<file path="src/rtl/ccip_inflight_tracker.sv">
`default_nettype none
// =============================================================================
// ccip_inflight_tracker : passive CCI-P monitor of outstanding read/write requests
// Optional duplicate-tag check: define CCIP_TRACKER_DUPCHK_EN.   Rev 1.0
// =============================================================================
module ccip_inflight_tracker #(
   parameter int RD_DEPTH       = 16,
   parameter int WR_DEPTH       = 16,
   parameter int TIMEOUT_CYCLES = 4096,
   parameter int MDATA_W        = 16
) (
   input  logic                          clk,
   input  logic                          SoftReset_n,
   input  logic                          c0tx_valid,
   input  logic [MDATA_W-1:0]            c0tx_mdata,
   input  logic [1:0]                    c0tx_len,
   input  logic                          c1tx_valid,
   input  logic                          c1tx_sop,
   input  logic [MDATA_W-1:0]            c1tx_mdata,
   input  logic [1:0]                    c1tx_len,
   input  logic                          c0rx_rd_valid,
   input  logic [MDATA_W-1:0]            c0rx_mdata,
   input  logic                          c1rx_wr_valid,
   input  logic [MDATA_W-1:0]            c1rx_mdata,
   input  logic                          c1rx_format,
   output logic [$clog2(RD_DEPTH):0]     rd_inflight,
   output logic [$clog2(WR_DEPTH):0]     wr_inflight,
   output logic                          err_orphan_rd,
   output logic                          err_orphan_wr,
   output logic                          err_table_full,
   output logic                          err_illegal_len,
   output logic                          err_timeout,
   output logic                          err_dup_mdata,
   output logic [MDATA_W-1:0]            err_mdata
);

   localparam int RD_IDX_W = $clog2(RD_DEPTH);
   localparam int WR_IDX_W = $clog2(WR_DEPTH);
   localparam int RD_CNT_W = $clog2(RD_DEPTH) + 1;
   localparam int WR_CNT_W = $clog2(WR_DEPTH) + 1;
   localparam int AGE_W    = $clog2(TIMEOUT_CYCLES) + 1;
   localparam logic [AGE_W-1:0] AGE_MAX = AGE_W'(TIMEOUT_CYCLES);
   localparam logic [AGE_W-1:0] AGE_EXP = AGE_W'(TIMEOUT_CYCLES - 1);
   localparam logic [1:0]       LEN_ILLEGAL = 2'd2;

   logic [RD_DEPTH-1:0] rd_valid_q, rd_valid_d;
   logic [MDATA_W-1:0]  rd_mdata_q [RD_DEPTH];
   logic [MDATA_W-1:0]  rd_mdata_d [RD_DEPTH];
   logic [2:0]          rd_rem_q   [RD_DEPTH];
   logic [2:0]          rd_rem_d   [RD_DEPTH];
   logic [AGE_W-1:0]    rd_age_q   [RD_DEPTH];
   logic [AGE_W-1:0]    rd_age_d   [RD_DEPTH];

   logic [WR_DEPTH-1:0] wr_valid_q, wr_valid_d;
   logic [MDATA_W-1:0]  wr_mdata_q [WR_DEPTH];
   logic [MDATA_W-1:0]  wr_mdata_d [WR_DEPTH];
   logic [2:0]          wr_rem_q   [WR_DEPTH];
   logic [2:0]          wr_rem_d   [WR_DEPTH];
   logic [AGE_W-1:0]    wr_age_q   [WR_DEPTH];
   logic [AGE_W-1:0]    wr_age_d   [WR_DEPTH];

   logic [RD_CNT_W-1:0] rd_cnt_q, rd_cnt_d;
   logic [WR_CNT_W-1:0] wr_cnt_q, wr_cnt_d;
   logic                orphan_rd_q, orphan_rd_d;
   logic                orphan_wr_q, orphan_wr_d;
   logic                full_q, full_d;
   logic                ill_q, ill_d;
   logic                timeout_q, timeout_d;
   logic [MDATA_W-1:0]  err_mdata_q, err_mdata_d;

   logic                rd_free_found, rd_hit_found, rd_exp_found;
   logic [RD_IDX_W-1:0] rd_free_idx, rd_hit_idx, rd_exp_idx;
   logic                wr_free_found, wr_hit_found, wr_exp_found;
   logic [WR_IDX_W-1:0] wr_free_idx, wr_hit_idx, wr_exp_idx;
   logic                rd_req, wr_req, wr_start, rd_ill, wr_ill, rd_full, wr_full;
   logic                dup_hit;
   logic [MDATA_W-1:0]  dup_tag;

   always_comb begin
      rd_valid_d    = rd_valid_q;
      rd_mdata_d    = rd_mdata_q;
      rd_rem_d      = rd_rem_q;
      rd_age_d      = rd_age_q;
      wr_valid_d    = wr_valid_q;
      wr_mdata_d    = wr_mdata_q;
      wr_rem_d      = wr_rem_q;
      wr_age_d      = wr_age_q;
      rd_free_found = 1'b0;
      rd_hit_found  = 1'b0;
      rd_exp_found  = 1'b0;
      rd_free_idx   = '0;
      rd_hit_idx    = '0;
      rd_exp_idx    = '0;
      wr_free_found = 1'b0;
      wr_hit_found  = 1'b0;
      wr_exp_found  = 1'b0;
      wr_free_idx   = '0;
      wr_hit_idx    = '0;
      wr_exp_idx    = '0;
      rd_cnt_d      = '0;
      wr_cnt_d      = '0;

      // All searches look at the pre-edge table; lowest index wins
      for (int i = 0; i < RD_DEPTH; i++) begin
         if (!rd_valid_q[i] && !rd_free_found) begin
            rd_free_found = 1'b1;
            rd_free_idx   = RD_IDX_W'(i);
         end
         if (rd_valid_q[i] && rd_mdata_q[i] == c0rx_mdata && !rd_hit_found) begin
            rd_hit_found = 1'b1;
            rd_hit_idx   = RD_IDX_W'(i);
         end
         if (rd_valid_q[i] && rd_age_q[i] >= AGE_EXP && !rd_exp_found) begin
            rd_exp_found = 1'b1;
            rd_exp_idx   = RD_IDX_W'(i);
         end
         if (rd_valid_q[i] && rd_age_q[i] != AGE_MAX)
            rd_age_d[i] = rd_age_q[i] + 1'b1;
      end
      for (int i = 0; i < WR_DEPTH; i++) begin
         if (!wr_valid_q[i] && !wr_free_found) begin
            wr_free_found = 1'b1;
            wr_free_idx   = WR_IDX_W'(i);
         end
         if (wr_valid_q[i] && wr_mdata_q[i] == c1rx_mdata && !wr_hit_found) begin
            wr_hit_found = 1'b1;
            wr_hit_idx   = WR_IDX_W'(i);
         end
         if (wr_valid_q[i] && wr_age_q[i] >= AGE_EXP && !wr_exp_found) begin
            wr_exp_found = 1'b1;
            wr_exp_idx   = WR_IDX_W'(i);
         end
         if (wr_valid_q[i] && wr_age_q[i] != AGE_MAX)
            wr_age_d[i] = wr_age_q[i] + 1'b1;
      end

      rd_ill   = c0tx_valid && (c0tx_len == LEN_ILLEGAL);
      wr_ill   = c1tx_valid && (c1tx_len == LEN_ILLEGAL);
      rd_req   = c0tx_valid && !rd_ill;
      wr_start = c1tx_valid && (c1tx_sop || c1tx_len == 2'd0);
      wr_req   = wr_start && !wr_ill;
      rd_full  = rd_req && !rd_free_found;
      wr_full  = wr_req && !wr_free_found;

      ill_d       = rd_ill || wr_ill;
      full_d      = rd_full || wr_full;
      orphan_rd_d = c0rx_rd_valid && !rd_hit_found;
      orphan_wr_d = c1rx_wr_valid && !wr_hit_found;
      timeout_d   = rd_exp_found || wr_exp_found;

      if (c0rx_rd_valid && rd_hit_found) begin
         rd_rem_d[rd_hit_idx] = rd_rem_q[rd_hit_idx] - 3'd1;
         if (rd_rem_q[rd_hit_idx] <= 3'd1)
            rd_valid_d[rd_hit_idx] = 1'b0;
      end
      if (c1rx_wr_valid && wr_hit_found) begin
         wr_rem_d[wr_hit_idx] = wr_rem_q[wr_hit_idx] - 3'd1;
         if (c1rx_format || wr_rem_q[wr_hit_idx] <= 3'd1)
            wr_valid_d[wr_hit_idx] = 1'b0;
      end

      // One expiry per cycle; saturated ages keep the others pending
      if (rd_exp_found)
         rd_valid_d[rd_exp_idx] = 1'b0;
      else if (wr_exp_found)
         wr_valid_d[wr_exp_idx] = 1'b0;

      if (rd_req && rd_free_found) begin
         rd_valid_d[rd_free_idx] = 1'b1;
         rd_mdata_d[rd_free_idx] = c0tx_mdata;
         rd_rem_d[rd_free_idx]   = {1'b0, c0tx_len} + 3'd1;
         rd_age_d[rd_free_idx]   = '0;
      end
      if (wr_req && wr_free_found) begin
         wr_valid_d[wr_free_idx] = 1'b1;
         wr_mdata_d[wr_free_idx] = c1tx_mdata;
         wr_rem_d[wr_free_idx]   = {1'b0, c1tx_len} + 3'd1;
         wr_age_d[wr_free_idx]   = '0;
      end

      err_mdata_d = err_mdata_q;
      if (ill_d)
         err_mdata_d = rd_ill ? c0tx_mdata : c1tx_mdata;
      else if (full_d)
         err_mdata_d = rd_full ? c0tx_mdata : c1tx_mdata;
      else if (orphan_rd_d)
         err_mdata_d = c0rx_mdata;
      else if (orphan_wr_d)
         err_mdata_d = c1rx_mdata;
      else if (timeout_d)
         err_mdata_d = rd_exp_found ? rd_mdata_q[rd_exp_idx] : wr_mdata_q[wr_exp_idx];
      else if (dup_hit)
         err_mdata_d = dup_tag;

      for (int i = 0; i < RD_DEPTH; i++)
         rd_cnt_d = rd_cnt_d + RD_CNT_W'(rd_valid_d[i]);
      for (int i = 0; i < WR_DEPTH; i++)
         wr_cnt_d = wr_cnt_d + WR_CNT_W'(wr_valid_d[i]);
   end

`ifdef CCIP_TRACKER_DUPCHK_EN
   logic dup_q, rd_dup, wr_dup;

   always_comb begin
      rd_dup = 1'b0;
      wr_dup = 1'b0;
      for (int i = 0; i < RD_DEPTH; i++)
         if (rd_valid_q[i] && rd_mdata_q[i] == c0tx_mdata) rd_dup = 1'b1;
      for (int i = 0; i < WR_DEPTH; i++)
         if (wr_valid_q[i] && wr_mdata_q[i] == c1tx_mdata) wr_dup = 1'b1;
      dup_hit = (rd_req && rd_free_found && rd_dup) || (wr_req && wr_free_found && wr_dup);
      dup_tag = (rd_req && rd_free_found && rd_dup) ? c0tx_mdata : c1tx_mdata;
   end

   always_ff @(posedge clk) begin
      if (!SoftReset_n) dup_q <= 1'b0;
      else              dup_q <= dup_hit;
   end

   assign err_dup_mdata = dup_q;
`else
   assign dup_hit       = 1'b0;
   assign dup_tag       = '0;
   assign err_dup_mdata = 1'b0;
`endif

   always_ff @(posedge clk) begin
      if (!SoftReset_n) begin
         rd_valid_q  <= '0;
         rd_mdata_q  <= '{default: '0};
         rd_rem_q    <= '{default: '0};
         rd_age_q    <= '{default: '0};
         wr_valid_q  <= '0;
         wr_mdata_q  <= '{default: '0};
         wr_rem_q    <= '{default: '0};
         wr_age_q    <= '{default: '0};
         rd_cnt_q    <= '0;
         wr_cnt_q    <= '0;
         orphan_rd_q <= 1'b0;
         orphan_wr_q <= 1'b0;
         full_q      <= 1'b0;
         ill_q       <= 1'b0;
         timeout_q   <= 1'b0;
         err_mdata_q <= '0;
      end else begin
         rd_valid_q  <= rd_valid_d;
         rd_mdata_q  <= rd_mdata_d;
         rd_rem_q    <= rd_rem_d;
         rd_age_q    <= rd_age_d;
         wr_valid_q  <= wr_valid_d;
         wr_mdata_q  <= wr_mdata_d;
         wr_rem_q    <= wr_rem_d;
         wr_age_q    <= wr_age_d;
         rd_cnt_q    <= rd_cnt_d;
         wr_cnt_q    <= wr_cnt_d;
         orphan_rd_q <= orphan_rd_d;
         orphan_wr_q <= orphan_wr_d;
         full_q      <= full_d;
         ill_q       <= ill_d;
         timeout_q   <= timeout_d;
         err_mdata_q <= err_mdata_d;
      end
   end

   assign rd_inflight     = rd_cnt_q;
   assign wr_inflight     = wr_cnt_q;
   assign err_orphan_rd   = orphan_rd_q;
   assign err_orphan_wr   = orphan_wr_q;
   assign err_table_full  = full_q;
   assign err_illegal_len = ill_q;
   assign err_timeout     = timeout_q;
   assign err_mdata       = err_mdata_q;

endmodule
`default_nettype wire

</file>
<file path="config.mk">
export PLATFORM = ihp-sg13g2
export DESIGN_NAME = ccip_inflight_tracker
export DESIGN_NICKNAME = d
export VERILOG_FILES = /design/src/rtl/ccip_inflight_tracker.sv
export SDC_FILE = /design/constraint.sdc
export NUM_CORES = 2
export LEC_CHECK = 0
export ABC_AREA = 1
export BUFFER_PORTS_ARGS = -buffer_cell sg13g2_buf_2
export CAP_MARGIN = 20
export CORE_MARGIN = 25
export CORE_UTILIZATION = 63
export CTS_CLUSTER_DIAMETER = 120
export CTS_CLUSTER_SIZE = 5
export DETAILED_ROUTE_END_ITERATION = 10
export PLACE_DENSITY = 0.82
export SETUP_SLACK_MARGIN = 0.15
export SKIP_CTS_REPAIR_TIMING = 1
export SLEW_MARGIN = 0
export SYNTH_ARGS = -nofsm -noshare
export SYNTH_HDL_FRONTEND = slang
export SYNTH_SLANG_ARGS = --single-unit
</file>
<file path="constraint.sdc">
create_clock -name clk -period 6.36 [get_ports clk]
set_clock_uncertainty 0.1 [all_clocks]
set_input_delay 1.272 -clock clk [delete_from_list [all_inputs] [get_ports clk]]
set_output_delay 1.272 -clock clk [all_outputs]
set_load 0.01 [all_outputs]
</file>
==> Yosys cells after proc, flatten, opt, wreduce, memory -nomap -nowiden <==
Index checks and enable logic that the tools add are counted.
{ "totals": {"inputBits": 76, "regBits": 1087, "out_inout_bits": 32} }
{ "classes": {"mux": 287, "reduce_logical": 340, "addsub": 66, "n_eq_ne": 66, "magnitude_cmp": 56, "bitwise_logic": 20} }
{ "op_table": {"columns": ["cell", "count"], "rows": [
  ["$bwmux W256", 2],
  ["$eq A16 B16 Y1", 32],
  ["$mux W13", 34],
  ["$add A13 B1 Y13 const B", 32],
  ["$and A208 B208 Y208", 2],
  ["$ge A13 B12 Y1 const B", 32],
  ["$mux W208", 2],
  ["$ne A13 B13 Y1 const B", 32],
  ["$not A208 Y208", 2],
  ["$mux W16", 23],
  ["$mux W4", 83],
  ["$logic_and A1 B1 Y1", 209],
  ["$bwmux W48", 4],
  ["$mux W48", 4],
  ["$bmux W16 S4", 2],
  ["$demux W16 S4", 2],
  ["$logic_not A1 Y1", 124],
  ["$add A5 B1 Y5", 22],
  ["$mux W1", 108],
  ["$demux W13 S4", 2],
  ["$and A16 B16 Y16", 4],
  ["$not A16 Y16", 4],
  ["$demux W3 S4", 4],
  ["$or A16 B16 Y16", 2],
  ["other kinds (20)", 68]
]} }

==> Logic depth before layout (Yosys ltp) <==
{ "logic_depth": {"word_depth": 76, "depth_mapped": 52, "mapped_depth_nobuf": 46} }

==> Least setup slack after synthesis <==
Ideal clock, no wire load.
{ "synth_path": {"path_kind": "input port to flip-flop", "start": "input port c0rx_mdata[9]", "end": "register rd_cnt_q[3], in the netlist rd_inflight[3]", "setup_ns": 0.118, "path_stages": 40, "arrival_ns": 4.597, "path_buffers": 9, "path_slack_ns": 1.546, "path_cell_list": "buf_16 inv_8 buf_16 o21ai_1 nor3_1 nor2b_1 nand2_2 nand4_1 buf_4 nor3_2 nand4_1 nor3_2 nand3_1 buf_4 buf_16 nand3_1 buf_8 buf_16 (+4 left out) buf_8 o21ai_1 nand2_2 xnor2_1 nand2_2 nand2_1 nand2_1 nand3_1 nand2_1 nand3_1 nand3_1 nand3_1 nand3_1 buf_4 o21ai_1 nand3_1 nand2_1 nor2b_1"} }
{ "synth_between": {"elab_chain_len": 75, "word_cells_on_any_way": 127} }
{ "synth_rtl": {"columns": ["item", "line", "source"], "rows": [
  ["from (decl)", "22", "input logic [MDATA_W-1:0] c0rx_mdata,"],
  ["$eq A16 B16 Y1", "109", "if (rd_valid_q[i] && rd_mdata_q[i] == c0rx_mdata && !rd_hit_found) begin"],
  ["$logic_and A1 B1 Y1", "109", null],
  ["$mux W1", "109", null],
  ["$logic_not A1 Y1", "109", null],
  ["$logic_and A1 B1 Y1", "109", null],
  ["$mux W1", "109", null],
  ["$logic_not A1 Y1", "109", null],
  ["$logic_and A1 B1 Y1", "109", null],
  ["(+50 left out)", null, null],
  ["$or A16 B16 Y16 (no line)", null, null],
  ["$mux W16 *", "168", "if (rd_req && rd_free_found) begin"],
  ["$add A1 B1 Y2", "196", "rd_cnt_d = rd_cnt_d + RD_CNT_W'(rd_valid_d[i]);"],
  ["$add A2 B1 Y3", "196", null],
  ["$add A3 B1 Y4", "196", null],
  ["$add A4 B1 Y5", "196", null],
  ["$add A5 B1 Y5 (10 in a row)", "196", null],
  ["$add A5 B1 Y5 *", "196", null],
  ["to (signal assigned)", "254", "rd_cnt_q <= rd_cnt_d;"],
  ["to (decl)", "62", "logic [RD_CNT_W-1:0] rd_cnt_q, rd_cnt_d;"]
]} }
Every way passes the cells marked *; elsewhere a longest branch is shown, timed or not. The select of a mux whose other input is x is not followed.
A chain may end at the register's enable or synchronous reset.

==> Worst setup path in the final report <==
{ "layout_path": {"start": "input port c0rx_mdata[13]", "end": "register rd_cnt_q[3], in the netlist rd_inflight[3]"} }
The elaborated chain is that of the path after synthesis.

==> metrics <==
status=finished, violations left; violated checks=fanout limit; Worst path most repeated cell=nand3_1; crit-path max cell delay=0.28 ns; Die Wd=495 microns; Std-Cell Rows=117; mapped cell area=125000 sq um; Die ar.=245000 sq um; largest net degree at the start of global routing=17; RSZ-0062 raised after global routing=no; vias per cell=6.83; number of global-route vias before repair=66200; Syn Inst Count=9270; GPL Wtd Cong=0.703; Crit. End Element=flip-flop; layout cell share with drive strength beyond 1=0.0520; Num CTS Buffers=267; register area share after synthesis=0.427; Hold Vio Cnt, Final=0; Gate power share=0.044; First-pass DRT Iterations=8; clock tree from TritonCTS=done; Reg clk slew, reported paths=0.02 ns; Startpoint Class=primary input; Clk pwr share=0.463; nets=10600; DRC=0; TritonCTS Sinks=1087; Routed WL per cell=32.7 microns; worst relative slew slack=0.710; transition time of the tightest slew-check pin=0.727 ns; Finished Cell Area=143000 sq um; Hold Path Class=reg -> reg; maxcap violations=0; Worst Path Arrival=6.17 ns; Worst-Skew Late Latency=0.45 ns; Flop pwr share=0.493; Int Pwr=15.7 mW; I/O Buffers=106; Routed Antenna Nets=0; Synth Register Bits=1087; post-DP HPWL=273 mm; Total GRT Usage=0.177; Max Freq=168 MHz; max-fanout violation count=1; global route overflow=0; Pins Over Slew Limit=0; H-tree levels=5; final hold slack=0.203 ns; clock tree buffer depth=4; Setup violations, final=0; Max IR drop VDD=5.89 mV; top_reg_cell synth=dfrbpq_1; WS Path Type=in -> reg; Sw Pwr=3.25 mW; clk root buf=buf_16; # Taps=0; initial core utilization=0.635; Synth Area per Inst=13.4 sq um; fillers=8971; P_leak=4210 nW; Die Y=495 microns; area leader, netlist=dfrbpq_1; Core ar.=196000 sq um; Final period util=0.937; io pins=108; Area after DPL=130000 sq um; Synth top area share=0.427; Vias=72200; final wirelength=346 mm; minimum clock period=5.96 ns; first-pass GRT wire length=503 mm; count of cell types in the netlist=43; Area Growth Syn to Fin=14.3%; Yosys warning total=1; commonest cells after routing, fill and taps aside=1087 x dfrbpq_1, 1087 x tiehi, 1054 x nor2_1; Starting DRT DRC Count=8686; Crit-path slowest cell=nand4_1; initial antenna violation count=0; worst-path fanout max=8; Setup TNS=0 ns; largest cells by area after synthesis=dfrbpq_1 43%, a21oi_1 7.4%, o21ai_1 6.8%, nor2_1 6.1%, nand2_1 5.6%; PD cells=133 nW/um^2; Worst EP required=6.57 ns; Switching Share=0.171
power by group through the flow:
| stage | Sequential, mW | Combinational [mW] | Clock, mW |
|---|---|---|---|
| 6_report | 9.37 | 0.828 | 8.80 |
| 2_1_floorplan | 9.42 | 0.541 | 0 |
| 5_1_grt | 9.37 | 0.881 | 9.07 |
| 3_5_place_dp | 9.44 | 0.771 | 0 |
| 4_1_cts | 9.37 | 0.777 | 8.77 |
| 3_3_place_gp | 9.44 | 0.758 | 0 |
area by class of cell:
cell class	instances	area (sq um)	area share
multi-input combinational	6287	57000	0.400
sequential	1087	53300	0.374
clock buffer	273	12400	0.0869
tie	1088	7900	0.0554
timing repair buffer	829	6240	0.0438
inverter	1000	5760	0.0404
clock inverter	3	16.3	0.000115
antenna	1	5.44	0.0000382
cell families after synthesis:
logic type / Yosys count / share of synthesized area
other: 2 / 0.000116
buffers and inverters: 1894 / 0.116
flip-flops: 1087 / 0.427
AO/OA/AOI/OAI: 2174 / 0.163
AND/OR/NAND/NOR: 3784 / 0.256
multiplexers: 5 / 0.000728
XOR/XNOR: 324 / 0.0377
worst paths after layout:
| path | start | endpoint | slack (ns) | cells past startpoint |
|---|---|---|---|---|
| min | rd_age_q[4]$_SDFF_PN0_ | rd_age_q[4]$_SDFF_PN0_ | 0.20 | 2 |
| max | c0rx_mdata[13] | rd_inflight[3]$_SDFF_PN0_ | 0.40 | 41 |
| max reg2reg | wr_age_q[175]$_SDFF_PN0_ | err_mdata[11]$_SDFFE_PN0P_ | 0.84 | 40 |
| min reg2reg | rd_age_q[4]$_SDFF_PN0_ | rd_age_q[4]$_SDFF_PN0_ | 0.20 | 2 |
sequential cells by signal, indices dropped and copies added, names as in the netlist, 48 cells and up:
signal,count
rd_age_q,208
rd_mdata_q,256
rd_rem_q,48
wr_age_q,208
wr_mdata_q,256
wr_rem_q,48
routing by layer:
layer	wire [microns]	vias to the layer above	global-route usage
Metal4	56200	788	0.0503
Metal5	8330	-	0.00684
Metal2	141000	32100	0.402
Metal3	140000	6259	0.267
Metal1	-	33000	-
cells in the mapped netlist (42+ instances only):
cell      instances
nor4_1          194
buf_2            70
a21oi_1        1019
inv_1           950
o21ai_1         929
a22oi_1         164
nand3_1         493
nor3_1          443
nand2_2          47
nand2b_1        129
xor2_1          133
nor2b_1         116
nand3b_1         42
dfrbpq_1       1087
nand4_1         172
buf_8            73
buf_1           690
nor2_1         1055
xnor2_1         191
nand2_1         957
buf_4            48
and2_1           56
worst max-delay path: cells and delay by family:
family	cells	cell delay, ns
xor gates and xnor gates	1	0.13
buffers and inverters	7	1.04
AOI/OAI and AO/OA	3	0.45
and+or+nand+nor	30	3.26
per-stage QoR:
step	cells	power, mW	util	worst slack [ns]
2_1_floorplan	10400	9.96	-	1.55
3_3_place_gp	10300	10.2	0.663	0.323
6_report	10600	19.0	0.726	0.399
3_5_place_dp	10300	10.2	0.663	0.104
5_1_grt	10600	19.3	0.726	0.148
4_1_cts	10600	18.9	0.726	0.617
No activity file was read; power rests on OpenSTA's default activity.
